This run uses the IHP SG13G2 PDK with a modified .lib file. The gates' delay, capacitance and power values were changed, so the results differ from those of the original IHP SG13G2. The other PDK files (.lef, .gds, wire RC) are unchanged.

**src/rtl/frontend_pkg.sv**
```systemverilog
// Shared types and constants for the IF/ID front-end sequencing controller.
package frontend_pkg;

  typedef enum logic [1:0] {
    ST_RUN       = 2'd0,
    ST_SYS_DRAIN = 2'd1,
    ST_FLUSH     = 2'd2,
    ST_REDIRECT  = 2'd3
  } state_t;

  localparam int          DEF_FLUSH_CYCLES = 2;
  localparam logic [31:0] DEF_EXC_VECTOR   = 32'h8000_0180;
  localparam logic [31:0] SYS_RET_OFFSET   = 32'd4;

  // Return address after a syscall; wraps modulo 2^32.
  function automatic logic [31:0] sys_return_pc(input logic [31:0] pc);
    return pc + SYS_RET_OFFSET;
  endfunction

endpackage

```
**src/rtl/sat_counter.sv**
```systemverilog
// Saturating up-counter with synchronous clear; holds at all-ones.
module sat_counter #(
  parameter int W = 16
) (
  input  logic         i_clk,
  input  logic         i_rst,
  input  logic         i_inc,
  input  logic         i_clear,
  output logic [W-1:0] o_count
);

  localparam logic [W-1:0] MAX_VAL = {W{1'b1}};
  localparam logic [W-1:0] ONE_VAL = {{(W-1){1'b0}}, 1'b1};

  logic [W-1:0] r_count;

  // Count register: clear wins over increment, increment stops at MAX_VAL.
  always_ff @(posedge i_clk or posedge i_rst) begin
    if (i_rst) begin
      r_count <= {W{1'b0}};
    end else if (i_clear) begin
      r_count <= {W{1'b0}};
    end else if (i_inc && (r_count != MAX_VAL)) begin
      r_count <= r_count + ONE_VAL;
    end else begin
      r_count <= r_count;
    end
  end

  assign o_count = r_count;

endmodule

```
**src/rtl/frontend_ctrl.sv**
```systemverilog
// Front-end sequencing controller: IF/ID stalls, decode-queue flush and
// a single redirect per flush for mispredict, syscall and exception.
module frontend_ctrl
  import frontend_pkg::*;
#(
  parameter int          FLUSH_CYCLES = DEF_FLUSH_CYCLES,
  parameter logic [31:0] EXC_VECTOR   = DEF_EXC_VECTOR,
  parameter int          CNT_W        = 16
) (
  input  logic             CLK,
  input  logic             RESET,
  input  logic             DQ_FULL,
  input  logic             DQ_EMPTY,
  input  logic             ID_STALL_REQ,
  input  logic             MISPRED,
  input  logic [31:0]      MISPRED_PC,
  input  logic             SYS,
  input  logic [31:0]      SYS_PC,
  input  logic             SYS_DONE,
  input  logic             EXC,
  output logic             STALL_IF,
  output logic             STALL_ID,
  output logic             FLUSH_DQ,
  output logic             REDIRECT_VALID,
  output logic [31:0]      REDIRECT_PC,
  output logic             BUSY,
  output logic [CNT_W-1:0] FLUSH_CNT
);

  localparam logic [3:0] TIMER_LOAD = 4'(FLUSH_CYCLES - 1);

  state_t      r_state;
  state_t      w_state_nxt;
  logic [3:0]  r_timer;
  logic [3:0]  w_timer_nxt;
  logic [31:0] r_target;
  logic [31:0] w_target_nxt;
  logic [31:0] r_redirect_pc;
  logic        w_evt;
  logic [31:0] w_evt_tgt;
  logic        w_cnt_inc;
  logic        w_stall_if;
  logic        w_stall_id;
  logic        w_flush_dq;
  logic        w_redirect_valid;
  logic        w_load_redirect;

  // Exception outranks mispredict when both arrive together.
  assign w_evt     = EXC | MISPRED;
  assign w_evt_tgt = EXC ? EXC_VECTOR : MISPRED_PC;

  // Next-state, target capture and output decode.
  always_comb begin
    w_state_nxt      = r_state;
    w_timer_nxt      = r_timer;
    w_target_nxt     = r_target;
    w_stall_if       = 1'b1;
    w_stall_id       = 1'b1;
    w_flush_dq       = 1'b0;
    w_redirect_valid = 1'b0;
    w_cnt_inc        = 1'b0;
    case (r_state)
      ST_RUN: begin
        w_stall_if = DQ_FULL;
        w_stall_id = DQ_EMPTY | ID_STALL_REQ;
        if (w_evt) begin
          w_state_nxt  = ST_FLUSH;
          w_target_nxt = w_evt_tgt;
        end else if (SYS) begin
          w_state_nxt  = ST_SYS_DRAIN;
          w_target_nxt = sys_return_pc(SYS_PC);
        end else begin
          w_state_nxt = ST_RUN;
        end
      end
      ST_SYS_DRAIN: begin
        if (w_evt) begin
          w_state_nxt  = ST_FLUSH;
          w_target_nxt = w_evt_tgt;
        end else if (SYS_DONE) begin
          w_state_nxt = ST_FLUSH;
        end else begin
          w_state_nxt = ST_SYS_DRAIN;
        end
      end
      ST_FLUSH: begin
        w_flush_dq = 1'b1;
        if (w_evt) begin
          w_state_nxt  = ST_FLUSH;
          w_target_nxt = w_evt_tgt;
        end else if (r_timer == 4'd0) begin
          w_state_nxt = ST_REDIRECT;
        end else begin
          w_timer_nxt = r_timer - 4'd1;
        end
      end
      ST_REDIRECT: begin
        w_stall_if       = 1'b0;
        w_redirect_valid = 1'b1;
        if (w_evt) begin
          w_state_nxt  = ST_FLUSH;
          w_target_nxt = w_evt_tgt;
        end else begin
          w_state_nxt = ST_RUN;
        end
      end
      default: begin
        w_state_nxt = ST_RUN;
      end
    endcase
    // Any entry into FLUSH, including a restart from within FLUSH, reloads the timer.
    if ((w_state_nxt == ST_FLUSH) && ((r_state != ST_FLUSH) || w_evt)) begin
      w_cnt_inc   = 1'b1;
      w_timer_nxt = TIMER_LOAD;
    end else begin
      w_cnt_inc = 1'b0;
    end
  end

  assign w_load_redirect = (r_state == ST_FLUSH) && (w_state_nxt == ST_REDIRECT);

  // Sequencing state and captured redirect target.
  always_ff @(posedge CLK or posedge RESET) begin
    if (RESET) begin
      r_state  <= ST_RUN;
      r_timer  <= 4'd0;
      r_target <= 32'd0;
    end else begin
      r_state  <= w_state_nxt;
      r_timer  <= w_timer_nxt;
      r_target <= w_target_nxt;
    end
  end

  // REDIRECT_PC is presented for the redirect cycle and then held.
  always_ff @(posedge CLK or posedge RESET) begin
    if (RESET) begin
      r_redirect_pc <= 32'd0;
    end else if (w_load_redirect) begin
      r_redirect_pc <= r_target;
    end else begin
      r_redirect_pc <= r_redirect_pc;
    end
  end

  sat_counter #(
    .W(CNT_W)
  ) u_flush_cnt (
    .i_clk   (CLK),
    .i_rst   (RESET),
    .i_inc   (w_cnt_inc),
    .i_clear (1'b0),
    .o_count (FLUSH_CNT)
  );

  assign STALL_IF       = RESET | w_stall_if;
  assign STALL_ID       = RESET | w_stall_id;
  assign FLUSH_DQ       = w_flush_dq;
  assign REDIRECT_VALID = w_redirect_valid;
  assign REDIRECT_PC    = r_redirect_pc;
  assign BUSY           = (r_state != ST_RUN);

endmodule

```
**config.mk**
```make
export PLATFORM = ihp-sg13g2
export DESIGN_NAME = frontend_ctrl
export DESIGN_NICKNAME = d
export VERILOG_FILES = /design/src/rtl/frontend_pkg.sv /design/src/rtl/sat_counter.sv /design/src/rtl/frontend_ctrl.sv
export SDC_FILE = /design/constraint.sdc
export NUM_CORES = 1
export LEC_CHECK = 0
export BUFFER_PORTS_ARGS = -buffer_cell sg13g2_buf_2
export CAP_MARGIN = 30
export CELL_PAD_IN_SITES_DETAIL_PLACEMENT = 0
export CELL_PAD_IN_SITES_GLOBAL_PLACEMENT = 1
export CORE_MARGIN = 22
export CORE_UTILIZATION = 44
export CTS_BUF_LIST = sg13g2_buf_8
export DETAILED_ROUTE_END_ITERATION = 7
export HOLD_SLACK_MARGIN = 0.08
export LIB_FILES = /design/modified/sg13g2_stdcell_typ_1p20V_25C.lib
export PLACE_DENSITY_LB_ADDON = 0.1
export SKIP_CTS_REPAIR_TIMING = 1
export SYNTH_ARGS = -nofsm -noshare
export SYNTH_HDL_FRONTEND = slang
export SYNTH_SLANG_ARGS = --single-unit
```
**constraint.sdc**
```tcl
create_clock -name CLK -period 2.4 [get_ports CLK]
set_clock_uncertainty 0.2 [all_clocks]
set_input_delay 0.48 -clock CLK [delete_from_list [all_inputs] [get_ports CLK]]
set_output_delay 0.48 -clock CLK [all_outputs]
set_load 0.1 [all_outputs]
```
**ihp-sg13g2_excerpts/config.mk**
```make
# Some lines of ihp-sg13g2/config.mk
# The design's config.mk overrides what is set with ?=.
export DONT_USE_CELLS += \
sg13g2_lgcp_1 \
sg13g2_sighold \
sg13g2_slgcp_1 \
sg13g2_dfrbp_2
export MIN_ROUTING_LAYER    ?= Metal2
export MAX_ROUTING_LAYER    ?= Metal5
```
**ihp-sg13g2_excerpts/tech.lef**
```lef
# Some lines of ihp-sg13g2/lef/sg13g2_tech.lef
LAYER Metal1
  TYPE ROUTING ;
  DIRECTION HORIZONTAL ;
  PITCH 0.42 ;
  WIDTH 0.16 ;
END Metal1
LAYER Metal2
  TYPE ROUTING ;
  DIRECTION VERTICAL ;
  PITCH 0.48 ;
  WIDTH 0.20 ;
END Metal2
LAYER Metal3
  TYPE ROUTING ;
  DIRECTION HORIZONTAL ;
  PITCH 0.42 ;
  WIDTH 0.20 ;
END Metal3
LAYER Metal4
  TYPE ROUTING ;
  DIRECTION VERTICAL ;
  PITCH 0.48 ;
  WIDTH 0.20 ;
END Metal4
LAYER Metal5
  TYPE ROUTING ;
  DIRECTION HORIZONTAL ;
  PITCH 0.42 ;
  WIDTH 0.20 ;
END Metal5
# Some lines of ihp-sg13g2/lef/sg13g2_stdcell.lef
SITE CoreSite
  CLASS CORE ;
  SIZE 0.48 BY 3.78 ;
END CoreSite
```
**ihp-sg13g2_excerpts/setRC.tcl**
```tcl
# Some lines of ihp-sg13g2/setRC.tcl
# Resistance in kohm and capacitance in pF, per um of wire. Final timing uses extracted values instead.
set_layer_rc -layer Metal2 -resistance 2.53519E-03 -capacitance 1.69121E-04
set_layer_rc -layer Metal3 -resistance 1.54329E-03 -capacitance 1.82832E-04
set_layer_rc -layer Metal4 -resistance 6.31424E-04 -capacitance 1.66454E-04
set_layer_rc -layer Metal5 -resistance 6.84051E-04 -capacitance 8.57431E-05
set_wire_rc -signal -resistance 2.07259E-03 -capacitance 1.73072E-04
set_wire_rc -clock -resistance 2.48603E-03 -capacitance 1.44812E-04
```
**ihp-sg13g2_excerpts/modified/cells.lib**
```liberty
/* modified .lib: these are not the original PDK's values */
/* Excerpt of the modified library that the flow read. It holds, for a selection of cell families,
   the type with the most total area after synthesis (run 1). Some cells of the worst setup path
   after layout (run 1) are included. Delay tables are given for some arcs of that path, cut to the
   rows and columns near its slews and loads. Where several tables fit an arc's edges, the slowest
   sets its delay; tables that set no delay on this path are left out. The other tables are samples,
   cut to their first index points. Other cells, attributes and tables are omitted. */
/* /design/modified/sg13g2_stdcell_typ_1p20V_25C.lib (modified) */
library (sg13g2_stdcell_typ_1p20V_25C) {
  delay_model : table_lookup;
  capacitive_load_unit (1,pf);
  leakage_power_unit : "1pW";
  time_unit : "1ns";
  voltage_unit : "1V";
  nom_voltage : 1.2;
  power_lut_template (POWER_7x7ds1) {
    variable_1 : input_transition_time;
    variable_2 : total_output_net_capacitance;
  }
  lu_table_template (TIMING_DELAY_7x7ds1) {
    variable_1 : input_net_transition;
    variable_2 : total_output_net_capacitance;
  }
  power_lut_template (passive_POWER_7x1ds1) {
    variable_1 : input_transition_time;
  }
  cell (sg13g2_a21oi_1) {
    area : 9.072;
    cell_leakage_power : 66.3967;
    pin (Y) {
      direction : "output";
      function : "!((A1*A2)+B1)";
      timing () {
        related_pin : "A1";
        timing_sense : negative_unate;
        timing_type : combinational;
        cell_rise (TIMING_DELAY_7x7ds1) {
          index_1 ("0.0186, 0.0966");
          index_2 ("0.001, 0.0234");
          values ( \
            "0.0403428, 0.153685", \
            "0.0624771, 0.181599" \
          );
        }
      }
      internal_power () {
        related_pin : "B1";
        rise_power (POWER_7x7ds1) {
          index_1 ("0.0186, 0.0966, 0.174");
          index_2 ("0.001, 0.0234");
          values ( \
            "0.00169768, 0.0020364", \
            "0.00165268, 0.00184801", \
            "0.00176926, 0.00179006" \
          );
        }
      }
    }
    pin (A1) {
      direction : "input";
      capacitance : 0.00250155;
    }
    pin (A2) {
      direction : "input";
      capacitance : 0.00253108;
    }
    pin (B1) {
      direction : "input";
      capacitance : 0.00238898;
    }
  }
  cell (sg13g2_and2_1) {
    area : 9.072;
    cell_leakage_power : 68.805;
    pin (X) {
      direction : "output";
      function : "(A*B)";
      timing () {
        related_pin : "A";
        timing_sense : positive_unate;
        timing_type : combinational;
        cell_rise (TIMING_DELAY_7x7ds1) {
          index_1 ("0.0186, 0.0966, 0.174");
          index_2 ("0.001, 0.0234");
          values ( \
            "0.0371266, 0.0756459", \
            "0.0551528, 0.0942172", \
            "0.0669822, 0.106509" \
          );
        }
      }
    }
    pin (A) {
      direction : "input";
      capacitance : 0.00180522;
    }
    pin (B) {
      direction : "input";
      capacitance : 0.00180065;
    }
  }
  cell (sg13g2_buf_2) {
    area : 9.072;
    pin (X) {
      direction : "output";
      function : "A";
      timing () {
        related_pin : "A";
        timing_sense : positive_unate;
        timing_type : combinational;
        cell_rise (TIMING_DELAY_7x7ds1) {
          index_1 ("0.0186, 0.0966, 0.174, 0.3294");
          index_2 ("0.001, 0.0468, 0.078");
          values ( \
            "0.0532649, 0.119892, 0.161469", \
            "0.088833, 0.156487, 0.198018", \
            "0.111846, 0.180908, 0.222502", \
            "0.145152, 0.218231, 0.259149" \
          );
        }
        cell_fall (TIMING_DELAY_7x7ds1) {
          index_1 ("0.0186, 0.0966, 0.174");
          index_2 ("0.001, 0.0468, 0.078");
          values ( \
            "0.0579953, 0.11644, 0.149821", \
            "0.0924623, 0.152142, 0.185603", \
            "0.115123, 0.176612, 0.210219" \
          );
        }
      }
    }
    pin (A) {
      direction : "input";
      capacitance : 0.00264545;
    }
  }
  cell (sg13g2_buf_8) {
    area : 23.5872;
    cell_leakage_power : 678.836;
    pin (X) {
      direction : "output";
      function : "A";
    }
    pin (A) {
      direction : "input";
      capacitance : 0.00865144;
    }
  }
  cell (sg13g2_dfrbpq_1) {
    area : 48.9888;
    cell_leakage_power : 464.57;
    pin (Q) {
      direction : "output";
      function : "IQ";
      timing () {
        related_pin : "CLK";
        timing_sense : non_unate;
        timing_type : rising_edge;
        cell_rise (TIMING_DELAY_7x7ds1) {
          index_1 ("0.0186, 0.0966");
          index_2 ("0.001, 0.0234, 0.039");
          values ( \
            "0.104729, 0.148443, 0.177464", \
            "0.129902, 0.174, 0.2031" \
          );
        }
      }
    }
    pin (CLK) {
      direction : "input";
      capacitance : 0.00235423;
      internal_power () {
        rise_power (passive_POWER_7x1ds1) {
          index_1 ("0.0186, 0.0966");
          values ( \
            "0.0119305, 0.0115133" \
          );
        }
      }
    }
    pin (D) {
      direction : "input";
      capacitance : 0.00120668;
    }
    pin (RESET_B) {
      direction : "input";
      capacitance : 0.00432366;
    }
    ff (IQ,IQN) {
      clear : "RESET_B'";
      clocked_on : "CLK";
      next_state : "D";
    }
  }
  cell (sg13g2_dlygate4sd3_1) {
    area : 16.3296;
    pin (X) {
      direction : "output";
      function : "A";
      timing () {
        related_pin : "A";
        timing_sense : positive_unate;
        timing_type : combinational;
        cell_fall (TIMING_DELAY_7x7ds1) {
          index_1 ("0.0186, 0.0966");
          index_2 ("0.001, 0.0234, 0.039");
          values ( \
            "0.340983, 0.415199, 0.4527", \
            "0.381971, 0.456164, 0.493173" \
          );
        }
      }
    }
    pin (A) {
      direction : "input";
      capacitance : 0.00151677;
    }
  }
  cell (sg13g2_inv_1) {
    area : 5.4432;
    cell_leakage_power : 38.432;
    pin (Y) {
      direction : "output";
      function : "!(A)";
      timing () {
        related_pin : "A";
        timing_sense : negative_unate;
        timing_type : combinational;
        cell_rise (TIMING_DELAY_7x7ds1) {
          index_1 ("0.0186, 0.0966");
          index_2 ("0.001, 0.0234, 0.039");
          values ( \
            "0.0166574, 0.0687665, 0.103791", \
            "0.0322651, 0.103177, 0.139597" \
          );
        }
      }
    }
    pin (A) {
      direction : "input";
      capacitance : 0.00272408;
    }
  }
  cell (sg13g2_mux2_1) {
    area : 18.144;
    cell_leakage_power : 199.535;
    pin (X) {
      direction : "output";
      function : "(!S*A0)+(S*A1)";
      timing () {
        related_pin : "S";
        timing_sense : negative_unate;
        timing_type : combinational;
        when : "(A0 * !A1)";
        cell_fall (TIMING_DELAY_7x7ds1) {
          index_1 ("0.0186, 0.0966, 0.174");
          index_2 ("0.001, 0.0234, 0.039");
          values ( \
            "0.12336, 0.182169, 0.214322", \
            "0.153073, 0.211817, 0.244079", \
            "0.172007, 0.230646, 0.26304" \
          );
        }
      }
      internal_power () {
        related_pin : "S";
        rise_power (POWER_7x7ds1) {
          index_1 ("0.0186, 0.0966, 0.174");
          index_2 ("0.001, 0.0234");
          values ( \
            "0.0105291, 0.0109705", \
            "0.0104231, 0.0108422", \
            "0.0103869, 0.0107239" \
          );
        }
      }
    }
    pin (A0) {
      direction : "input";
      capacitance : 0.00236347;
    }
    pin (A1) {
      direction : "input";
      capacitance : 0.00245192;
    }
    pin (S) {
      direction : "input";
      capacitance : 0.00429276;
    }
  }
  cell (sg13g2_nand3_1) {
    area : 9.072;
    pin (Y) {
      direction : "output";
      function : "!(A*B*C)";
      timing () {
        related_pin : "A";
        timing_sense : negative_unate;
        timing_type : combinational;
        cell_fall (TIMING_DELAY_7x7ds1) {
          index_1 ("0.0186, 0.0966");
          index_2 ("0.001, 0.0234");
          values ( \
            "0.0360223, 0.147799", \
            "0.0569249, 0.178006" \
          );
        }
      }
    }
    pin (A) {
      direction : "input";
      capacitance : 0.00273578;
    }
    pin (B) {
      direction : "input";
      capacitance : 0.00285902;
    }
    pin (C) {
      direction : "input";
      capacitance : 0.00283021;
    }
  }
  cell (sg13g2_nand4_1) {
    area : 10.8864;
    cell_leakage_power : 45.7859;
    pin (Y) {
      direction : "output";
      function : "!(A*B*C*D)";
    }
    pin (A) {
      direction : "input";
      capacitance : 0.00272748;
    }
    pin (B) {
      direction : "input";
      capacitance : 0.00285982;
    }
    pin (C) {
      direction : "input";
      capacitance : 0.00287762;
    }
    pin (D) {
      direction : "input";
      capacitance : 0.00284937;
    }
  }
  cell (sg13g2_nor2_1) {
    area : 7.2576;
    cell_leakage_power : 86.2404;
    pin (Y) {
      direction : "output";
      function : "!(A+B)";
      timing () {
        related_pin : "B";
        timing_sense : negative_unate;
        timing_type : combinational;
        cell_rise (TIMING_DELAY_7x7ds1) {
          index_1 ("0.0186, 0.0966, 0.174");
          index_2 ("0.001, 0.0234, 0.039, 0.0648");
          values ( \
            "0.0280005, 0.132628, 0.203802, 0.320885", \
            "0.0460715, 0.160519, 0.231771, 0.349305", \
            "0.0558326, 0.186795, 0.259064, 0.376542" \
          );
        }
      }
    }
    pin (A) {
      direction : "input";
      capacitance : 0.0022197;
    }
    pin (B) {
      direction : "input";
      capacitance : 0.00213091;
    }
  }
  cell (sg13g2_o21ai_1) {
    area : 9.072;
    cell_leakage_power : 62.0536;
    pin (Y) {
      direction : "output";
      function : "!((A1+A2)*B1)";
      timing () {
        related_pin : "A1";
        timing_sense : negative_unate;
        timing_type : combinational;
        cell_rise (TIMING_DELAY_7x7ds1) {
          index_1 ("0.0186, 0.0966");
          index_2 ("0.001, 0.0234, 0.039");
          values ( \
            "0.0387681, 0.129704, 0.191971", \
            "0.055302, 0.148499, 0.21093" \
          );
        }
      }
    }
    pin (A1) {
      direction : "input";
      capacitance : 0.00246123;
    }
    pin (A2) {
      direction : "input";
      capacitance : 0.00243864;
    }
    pin (B1) {
      direction : "input";
      capacitance : 0.00234303;
    }
  }
  cell (sg13g2_or2_1) {
    area : 9.072;
    cell_leakage_power : 93.0649;
    pin (X) {
      direction : "output";
      function : "(A+B)";
      timing () {
        related_pin : "A";
        timing_sense : positive_unate;
        timing_type : combinational;
        cell_rise (TIMING_DELAY_7x7ds1) {
          index_1 ("0.0186, 0.0966");
          index_2 ("0.001, 0.0234, 0.039");
          values ( \
            "0.0366384, 0.0795216, 0.107753", \
            "0.0607948, 0.104018, 0.132284" \
          );
        }
      }
    }
    pin (A) {
      direction : "input";
      capacitance : 0.00234531;
    }
    pin (B) {
      direction : "input";
      capacitance : 0.00218226;
    }
  }
  cell (sg13g2_xnor2_1) {
    area : 14.5152;
    cell_leakage_power : 130.494;
    pin (Y) {
      direction : "output";
      function : "!(A^B)";
      timing () {
        related_pin : "A";
        timing_sense : non_unate;
        timing_type : combinational;
        cell_rise (TIMING_DELAY_7x7ds1) {
          index_1 ("0.0186, 0.0966");
          index_2 ("0.001, 0.0234");
          values ( \
            "0.0397092, 0.136083", \
            "0.0598146, 0.159566" \
          );
        }
      }
    }
    pin (A) {
      direction : "input";
      capacitance : 0.00371038;
    }
    pin (B) {
      direction : "input";
      capacitance : 0.00335828;
    }
  }
}
```
Results with the modified .lib:
# The excerpt's cells in the synthesized netlist (run 1)
# cell n area_um2
set synth_cells_by_type {}
lappend synth_cells_by_type {dfrbpq_1 86 4213.0}
lappend synth_cells_by_type {mux2_1 35 635.0}
lappend synth_cells_by_type {a21oi_1 36 326.6}
lappend synth_cells_by_type {xnor2_1 21 304.8}
lappend synth_cells_by_type {o21ai_1 23 208.7}
lappend synth_cells_by_type {nand4_1 16 174.2}
lappend synth_cells_by_type {nand3_1 19 172.4}
lappend synth_cells_by_type {nor2_1 23 166.9}
lappend synth_cells_by_type {buf_8 6 141.5}
lappend synth_cells_by_type {inv_1 22 119.8}
lappend synth_cells_by_type {and2_1 8 72.6}
lappend synth_cells_by_type {buf_2 6 54.4}
lappend synth_cells_by_type {or2_1 3 27.2}
lappend synth_cells_by_type {{types not in the excerpt (19)} 119 1334.5}
lappend synth_cells_by_type {{all cells} 423 7951.6}

# Slew, load and delay along the final worst setup path (run 1)
# Extracted parasitics: loads include the wires, and delays are computed at the effective capacitance, not at the whole load.
dict set report layout_path_start {
  path_type {input to register}
  port_arrival_ns 0.4800
}
# cell arc edge_in_out wire_delay_in_ns in_slew_ns load_pF cell_delay_ns
set layout_arcs {}
lappend layout_arcs {buf_2 {A to X} {fall to fall} 0.0001 0.0002 0.0295 0.0856}
lappend layout_arcs {nor2_1 {B to Y} {fall to rise} 0.0002 0.0538 0.0122 0.0909}
lappend layout_arcs {nand3_1 {A to Y} {rise to fall} 0.0000 0.0940 0.0057 0.0816}
lappend layout_arcs {nor2_1 {B to Y} {fall to rise} 0.0000 0.0656 0.0319 0.1878}
lappend layout_arcs {buf_2 {A to X} {rise to rise} 0.0001 0.2157 0.0382 0.1772}
lappend layout_arcs {buf_2 {A to X} {rise to rise} 0.0011 0.0860 0.0548 0.1615}
lappend layout_arcs {mux2_1 {S to X} {rise to fall} 0.0003 0.1125 0.0037 0.1641}
lappend layout_arcs {dlygate4sd3_1 {A to X} {fall to fall} 0.0000 0.0332 0.0027 0.3542}
dict set report layout_capture {
  t_arrival_ns 1.7848
  required_time_ns 2.3323
  slack_ns 0.5475
}

Results with the modified .lib:
==> results.sh, run 1 <==
export IMPL_hold_path_class="reg2reg"
export IMPL_endpoint="REDIRECT_PC[17]$_DFFE_PP0P_"
export IMPL_p_int_uw=4110
export IMPL_yosys_warnings=1
export IMPL_p_comb_share_pct=39.0
export IMPL_drive_gt1_share_pct=22.5
export IMPL_setup_viol_count_final=0
export IMPL_ir_drop_uv=5170
export IMPL_swShare_pct=31.4
export IMPL_reg2reg_slack_ns=0.71
export IMPL_yosysMostFrequentCell="dfrbpq_1"
export IMPL_critPathMaxStageDelay_ns=0.35
export IMPL_gp_congestion=0.531
export IMPL_avgSynthCellArea_sq_um=18.8
export IMPL_die_x_microns=178
export IMPL_placed_cell_area_sq_mm=0.00903
export IMPL_cp_max_fo=8
export IMPL_yosysSeqAreaShare_pct=53.0
export IMPL_slew_headroom_pct=88.2
export IMPL_metal4_length_microns=217
export IMPL_grt_antenna_before_repair=0
export IMPL_grtUsageTotal_pct=7.37
export IMPL_tns_ns=0
export IMPL_violations="max-fanout violations"
export IMPL_die_area_sq_mm=0.0318
export IMPL_finish_instance_area_sq_mm=0.0110
export IMPL_cts_buffers=17
export IMPL_cts_tree="done"
export IMPL_clk_pin_slew_ns=0.03
export IMPL_metal3_length_microns=8230
export IMPL_drv_slew=0
export IMPL_cpMostUsedCell="buf_2"
export IMPL_synth_top_area_cell="dfrbpq_1"
export IMPL_critPathArrivalTime_ns=1.78
export IMPL_grt_pass1_wl_microns=26000
export IMPL_nNetsFinal=744
export IMPL_grt_max_degree=17
export IMPL_r2r_start="r_timer[0]$_DFFE_PP0P_"
export IMPL_route_detailed_drc=0
export IMPL_status="complete, but fails checks"
export IMPL_p_per_area_mw_per_mm2=546
export IMPL_wire_per_inst_microns=27.7
export IMPL_reg2reg_to="REDIRECT_PC[17]$_DFFE_PP0P_"
export IMPL_drtAntennaViolNets=0
export IMPL_rsz0062_at_grt="no"
export IMPL_drtPass1Iterations=4
export IMPL_place_ws_ns=0.654
export IMPL_drv_fanout=1
export IMPL_fin_ws_ns=0.547
export IMPL_viasPerCell=5.75
export IMPL_period_share_pct=77.2
export IMPL_drt_iter0_drc=150
export IMPL_synth_top_cell_area_share_pct=53.0
export IMPL_cp_startpoint="MISPRED"
export IMPL_area_growth_syn_to_layout_pct=38.1
export IMPL_hpwl_microns=14000
export IMPL_routed_wirelength_microns=18800
export IMPL_min_period_ns=1.85
export IMPL_worstPathRequired_ns=2.33
export IMPL_cp_end_kind="flop"
export IMPL_crit_type="in2reg"
export IMPL_netlist_instances=423
export IMPL_antenna_cells=0
export IMPL_worstSkewPairLatency_ns=0.22
export IMPL_grt_pass1_vias=3829
export IMPL_die_h_microns=178
export IMPL_dr_total_vias=3906
export IMPL_critPathSlowestCell="dlygate4sd3_1"
export IMPL_start_util_pct=44.9
export IMPL_worst_pin_slew_ns=0.295
export IMPL_cp_start_kind="input port"
export IMPL_placementRows=35
export IMPL_synth_net_count=496
export IMPL_hold_viol=0
export IMPL_nWellTaps=0
export IMPL_p_switching_uw=1880
export IMPL_port_buffers=125
export IMPL_r2r_cells=7
export IMPL_core_sq_mm=0.0177
export IMPL_syn_area_sq_mm=0.00795
export IMPL_synth_flop_cell="dfrbpq_1"
export IMPL_crit_chain="buf_2, nor2_1, nand3_1, nor2_1, buf_2, buf_2, mux2_1, dlygate4sd3_1"
export IMPL_p_seq_share_pct=45.5
export IMPL_clock_power_share_pct=15.6
export IMPL_htree_levels=4
export IMPL_p_total_uw=6000
export IMPL_synth_cell_type_count=32
export IMPL_io_pins=126
export IMPL_min_from="r_state[1]$_DFF_PP0_"
export IMPL_metal2Wirelength_microns=10400
export IMPL_clockRootBuffer="buf_8"
export IMPL_synth_common_cells="dfrbpq_1, a21oi_1, mux2_1"
export IMPL_timing_max_cap_violations=0
export IMPL_cts_sinks=86
export IMPL_synth_area_leaders="dfrbpq_1, mux2_1, a21oi_1, xnor2_1, a22oi_1"
export IMPL_power_leakage_uw=0.388
export IMPL_clock_path_buffers=2
export IMPL_fmax_mhz=540
export IMPL_grt_overflow_total=0
export IMPL_synth_seq_cells=86
power groups by stage:
stage / clock (uW) / combinational [uW] / sequential, uW
after global routing: 1000 / 2440 / 2760
after global placement: 0 / 1780 / 2760
final: 932 / 2340 / 2730
after floorplan: 0 / 383 / 3770
after CTS: 954 / 1790 / 2750
after detailed placement: 0 / 1790 / 2770
worst min path at each step:
stage | slack, ns | cells past startpoint | endpoint
detailed placement | -0.03 | 1 | r_timer[3]$_DFFE_PP0P_
global route | 0.09 | 2 | r_state[0]$_DFF_PP0_
floorplan | -0.04 | 1 | r_timer[3]$_DFFE_PP0P_
global placement | -0.03 | 1 | r_timer[3]$_DFFE_PP0P_
finish | 0.06 | 2 | r_state[0]$_DFF_PP0_
CTS | -0.02 | 1 | r_timer[3]$_DFFE_PP0P_
state kept, by name, summed over array words and instances, names as in the netlist:
signal               flops
u_flush_cnt.o_count     16
r_timer                  4
r_target                32
r_state                  2
REDIRECT_PC             32
cell type report:
| type | instances | area [sq um] |
|---|---|---|
| clock inverters | 10 | 54.4 |
| multi-input cells | 287 | 3260 |
| clock buffers | 17 | 401 |
| fillers | 940 | 6730 |
| flip-flops and latches | 86 | 4210 |
| repair buffers | 257 | 2930 |
| inverters | 22 | 122 |
critical path, delay by kind of cell:
family,cells,cell delay (ns)
buffers and inverters,4,0.78
multiplexers,1,0.16
AND/OR/NAND/NOR,3,0.36
cells by family after synthesis:
group	after synthesis	synth area share [%]
mux	35	7.99
xor+xnor	37	6.75
simple gates	124	14.9
flops	86	53.0
compound gates	91	11.4
buf+inv	50	5.98
placed cells by master (no fill, tap or decap):
cell	netlist	layout
a21o_1	4	4
a21oi_1	36	36
a221oi_1	5	5
a22oi_1	23	23
and2_1	8	8
and3_1	1	1
and4_1	4	4
buf_1	10	38
buf_2	6	127
buf_8	6	17
dfrbpq_1	86	86
dlygate4sd3_1	0	92
inv_1	22	31
inv_2	0	1
mux2_1	35	35
nand2_1	22	22
nand2_2	2	2
nand2b_1	5	5
nand3_1	19	19
nand3b_1	3	3
nand4_1	16	16
nor2_1	23	23
nor2b_1	1	1
nor2b_2	1	1
nor3_1	5	5
nor3_2	2	2
nor4_1	5	5
nor4_2	3	3
o21ai_1	23	23
or2_1	3	3
or4_1	1	1
xnor2_1	21	21
xor2_1	16	16
stage by stage:
stage	utilization (%)	instances	hold slack (ns)
after floorplan	-	423	-0.0375
after global placement	50.9	560	-0.0272
after detailed placement	50.9	560	-0.0279
after CTS	53.5	587	-0.0219
after global routing	62.0	679	0.0874
final	62.0	679	0.0636
metal layers:
layer   part of all wire [%]  vias up  GRT usage [%]
Metal1                     -     2067              -
Metal2                    55     1791           18.3
Metal3                    44       48           11.9
Metal4                   1.2        0              0
Metal5                     0        -              0
No activity file was read; power rests on OpenSTA's default activity.
==> run 2: changes to the inputs <==
- ABC_AREA: unset -> 1
- CORE_UTILIZATION: 44 -> 38
- clock period: 2.4 -> 1.7 ns (I/O delays scaled with it)
Results with the modified .lib:
==> run 2 against run 1 <==
  * The run still ends with max-fanout violations unresolved
  * First-iteration DRC count rose by 42%
  * Via count rose by 7.8%
  * Clock power rose by 42%
  * Synthesized cell count rose by 18%
  * Sequential share of layout area fell by 1.2 points
  * Total power rose by 36%
  * Clock-buffer cell count did not move
  * Cell count rose by 17%
  * Area after synthesis fell by 3.1%
==> results.sh, run 2 <==
export IMPL_worst_pin_slew_ns=0.228
export IMPL_crit_type="in2reg"
export IMPL_tns_ns=0
export IMPL_layout_commonest_cell="buf_2"
export IMPL_p_total_uw=8140
export IMPL_gp_congestion=0.549
export IMPL_drtAntennaViolNets=0
export IMPL_min_period_ns=1.60
export IMPL_die_h_microns=186
export IMPL_drv_slew=0
export IMPL_power_leakage_uw=0.469
export IMPL_slew_headroom_pct=90.9
export IMPL_area_growth_syn_to_layout_pct=47.2
export IMPL_grt_pass1_wl_microns=26800
export IMPL_cts_tree="done"
export IMPL_drive_gt1_share_pct=20.7
export IMPL_clock_power_share_pct=16.2
export IMPL_cp_max_fo=6
export IMPL_drv_fanout=1
export IMPL_avgSynthCellArea_sq_um=15.4
export IMPL_wire_per_inst_microns=24.4
export IMPL_grtUsageTotal_pct=7.00
export IMPL_synth_top_area_cell="dfrbpq_1"
export IMPL_clk_pin_slew_ns=0.03
export IMPL_synth_flop_cell="dfrbpq_1"
export IMPL_min_from="u_flush_cnt.o_count[4]$_DFFE_PP0P_"
export IMPL_p_seq_share_pct=46.4
export IMPL_hold_ws_ns=0.0544
export IMPL_worstSkewPairLatency_ns=0.21
export IMPL_p_comb_share_pct=37.4
export IMPL_yosysMostFrequentCell="dfrbpq_1"
export IMPL_p_switching_uw=2510
export IMPL_final_cell_mix="buf_2, dlygate4sd3_1, inv_1"
export IMPL_status="complete, but fails checks"
export IMPL_synth_cell_type_count=26
export IMPL_multiInputGateArea_sq_mm=0.00291
export IMPL_synth_area_leaders="dfrbpq_1, o21ai_1, nand2_1, inv_1, a21oi_1"
export IMPL_ir_drop_uv=11000
export IMPL_worstPathRequired_ns=1.64
export IMPL_yosys_warnings=1
export IMPL_cp_end_kind="flop"
export IMPL_setup_viol_count_final=0
export IMPL_hpwl_microns=14300
export IMPL_p_int_uw=5630
export IMPL_hold_path_class="reg2reg"
export IMPL_swShare_pct=30.8
export IMPL_grt_overflow_total=0
export IMPL_r2r_start="u_flush_cnt.o_count[9]$_DFFE_PP0P_"
export IMPL_period_share_pct=94.3
export IMPL_cts_sinks=86
export IMPL_synth_seq_cells=86
export IMPL_synth_common_cells="dfrbpq_1, inv_1, nand2_1, o21ai_1, a21oi_1"
export IMPL_fmax_mhz=624
export IMPL_yosysSeqAreaShare_pct=54.7
export IMPL_synth_top_cell_area_share_pct=54.7
export IMPL_netlist_instances=499
export IMPL_routed_wirelength_microns=19400
export IMPL_cts_buffers=17
export IMPL_p_per_area_mw_per_mm2=718
export IMPL_clock_path_buffers=2
export IMPL_ff_latch_area_sq_mm=0.00421
export IMPL_antenna_cells=0
export IMPL_placementRows=37
export IMPL_core_sq_mm=0.0199
export IMPL_route_detailed_drc=0
export IMPL_drt_iter0_drc=213
export IMPL_die_x_microns=186
export IMPL_viasPerCell=5.31
export IMPL_synth_net_count=572
export IMPL_timing_max_cap_violations=0
export IMPL_htree_levels=4
export IMPL_start_util_pct=38.8
export IMPL_syn_area_sq_mm=0.00770
export IMPL_violations="max-fanout violations"
export IMPL_dr_total_vias=4209
export IMPL_clockRootBuffer="buf_8"
export IMPL_nWellTaps=0
export IMPL_drtPass1Iterations=4
export IMPL_grt_max_degree=17
export IMPL_nNetsFinal=857
export IMPL_nFillCells=1146
export IMPL_die_area_sq_mm=0.0347
export IMPL_hold_viol=0
export IMPL_cp_start_kind="input port"
export IMPL_io_pins=126
export IMPL_grt_pass1_vias=4070
export IMPL_port_buffers=125
export IMPL_cp_startpoint="MISPRED"
export IMPL_critPathArrivalTime_ns=1.54
export IMPL_grt_antenna_before_repair=0
[run 2: cell types whose count changed after synthesis, moves of 11 or more]
cell	before	now
nand2_1	22	64
o21ai_1	23	59
inv_1	22	81
nor2_1	23	34
nand4_1	16	3
mux2_1	35	5
xnor2_1	21	7
xor2_1	16	3
[run 2: power groups by stage]
stage                     Clock [uW]  Sequential, uW  Combinational [uW]
after floorplan                    0            5150                 353
after global placement             0            3810                2250
after detailed placement           0            3820                2260
after CTS                       1340            3800                2260
after global routing            1430            3820                3200
final                           1320            3770                3050
[run 2: logic make-up (layout without fill, tap and decap cells)]
| logic type | after synthesis | after routing | synth area share, % |
|---|---|---|---|
| xor gates and xnor gates | 10 | 10 | 1.88 |
| AOI/OAI and AO/OA | 131 | 131 | 16.3 |
| and+or+nand+nor | 168 | 168 | 18.4 |
| buffers and inverters | 99 | 392 | 7.52 |
| DFF | 86 | 86 | 54.7 |
| muxes | 5 | 5 | 1.18 |
[run 2: worst paths after layout]
| check | to | slack [ns] | cells past startpoint |
|---|---|---|---|
| max | r_timer[1]$_DFFE_PP0P_ | 0.1 | 10 |
| min | u_flush_cnt.o_count[5]$_DFFE_PP0P_ | 0.05 | 2 |
| max reg2reg | u_flush_cnt.o_count[15]$_DFFE_PP0P_ | 0.12 | 8 |
| min reg2reg | u_flush_cnt.o_count[5]$_DFFE_PP0P_ | 0.05 | 2 |
| max in group asynchronous | r_target[20]$_DFFE_PP0P_ | 0.56 | 5 |
| min in group asynchronous | u_flush_cnt.o_count[5]$_DFFE_PP0P_ | 0.10 | 2 |
[run 2: per-layer routing]
layer	up-vias	track usage [%]	wire length, microns
Metal5	-	0	0
Metal4	0	0	249
Metal3	50	11.6	8570
Metal2	1861	17.0	10500
Metal1	2298	-	-
[run 2: through the flow]
| step | std cells | cell area [sq um] | setup WS, ns | util (%) |
|---|---|---|---|---|
| after global routing | 792 | 11300 | -0.0128 | 57.1 |
| after detailed placement | 659 | 9160 | -0.0921 | 46.1 |
| after floorplan | 499 | 7710 | 0.0849 | - |
| final | 792 | 11300 | 0.0977 | 57.1 |
| after CTS | 686 | 9610 | 0.145 | 48.4 |
| after global placement | 659 | 9160 | -0.0647 | 46.1 |
[run 2: final cells by class]
type	count	area share, %
Clock buffer	17	3.54
Clock inverter	10	0.480
Inverter	81	3.94
Multi-Input combinational cell	314	25.7
Sequential cell	86	37.2
Timing Repair Buffer	284	29.2
[run 2: worst max-delay path, cell delays in order]
cell           delay [ns]
buf_2                0.06
nor2_1               0.14
nand2_1              0.11
nor3_1               0.10
buf_1                0.20
nor2_1               0.09
inv_1                0.05
a21oi_1              0.04
o21ai_1              0.06
dlygate4sd3_1        0.35
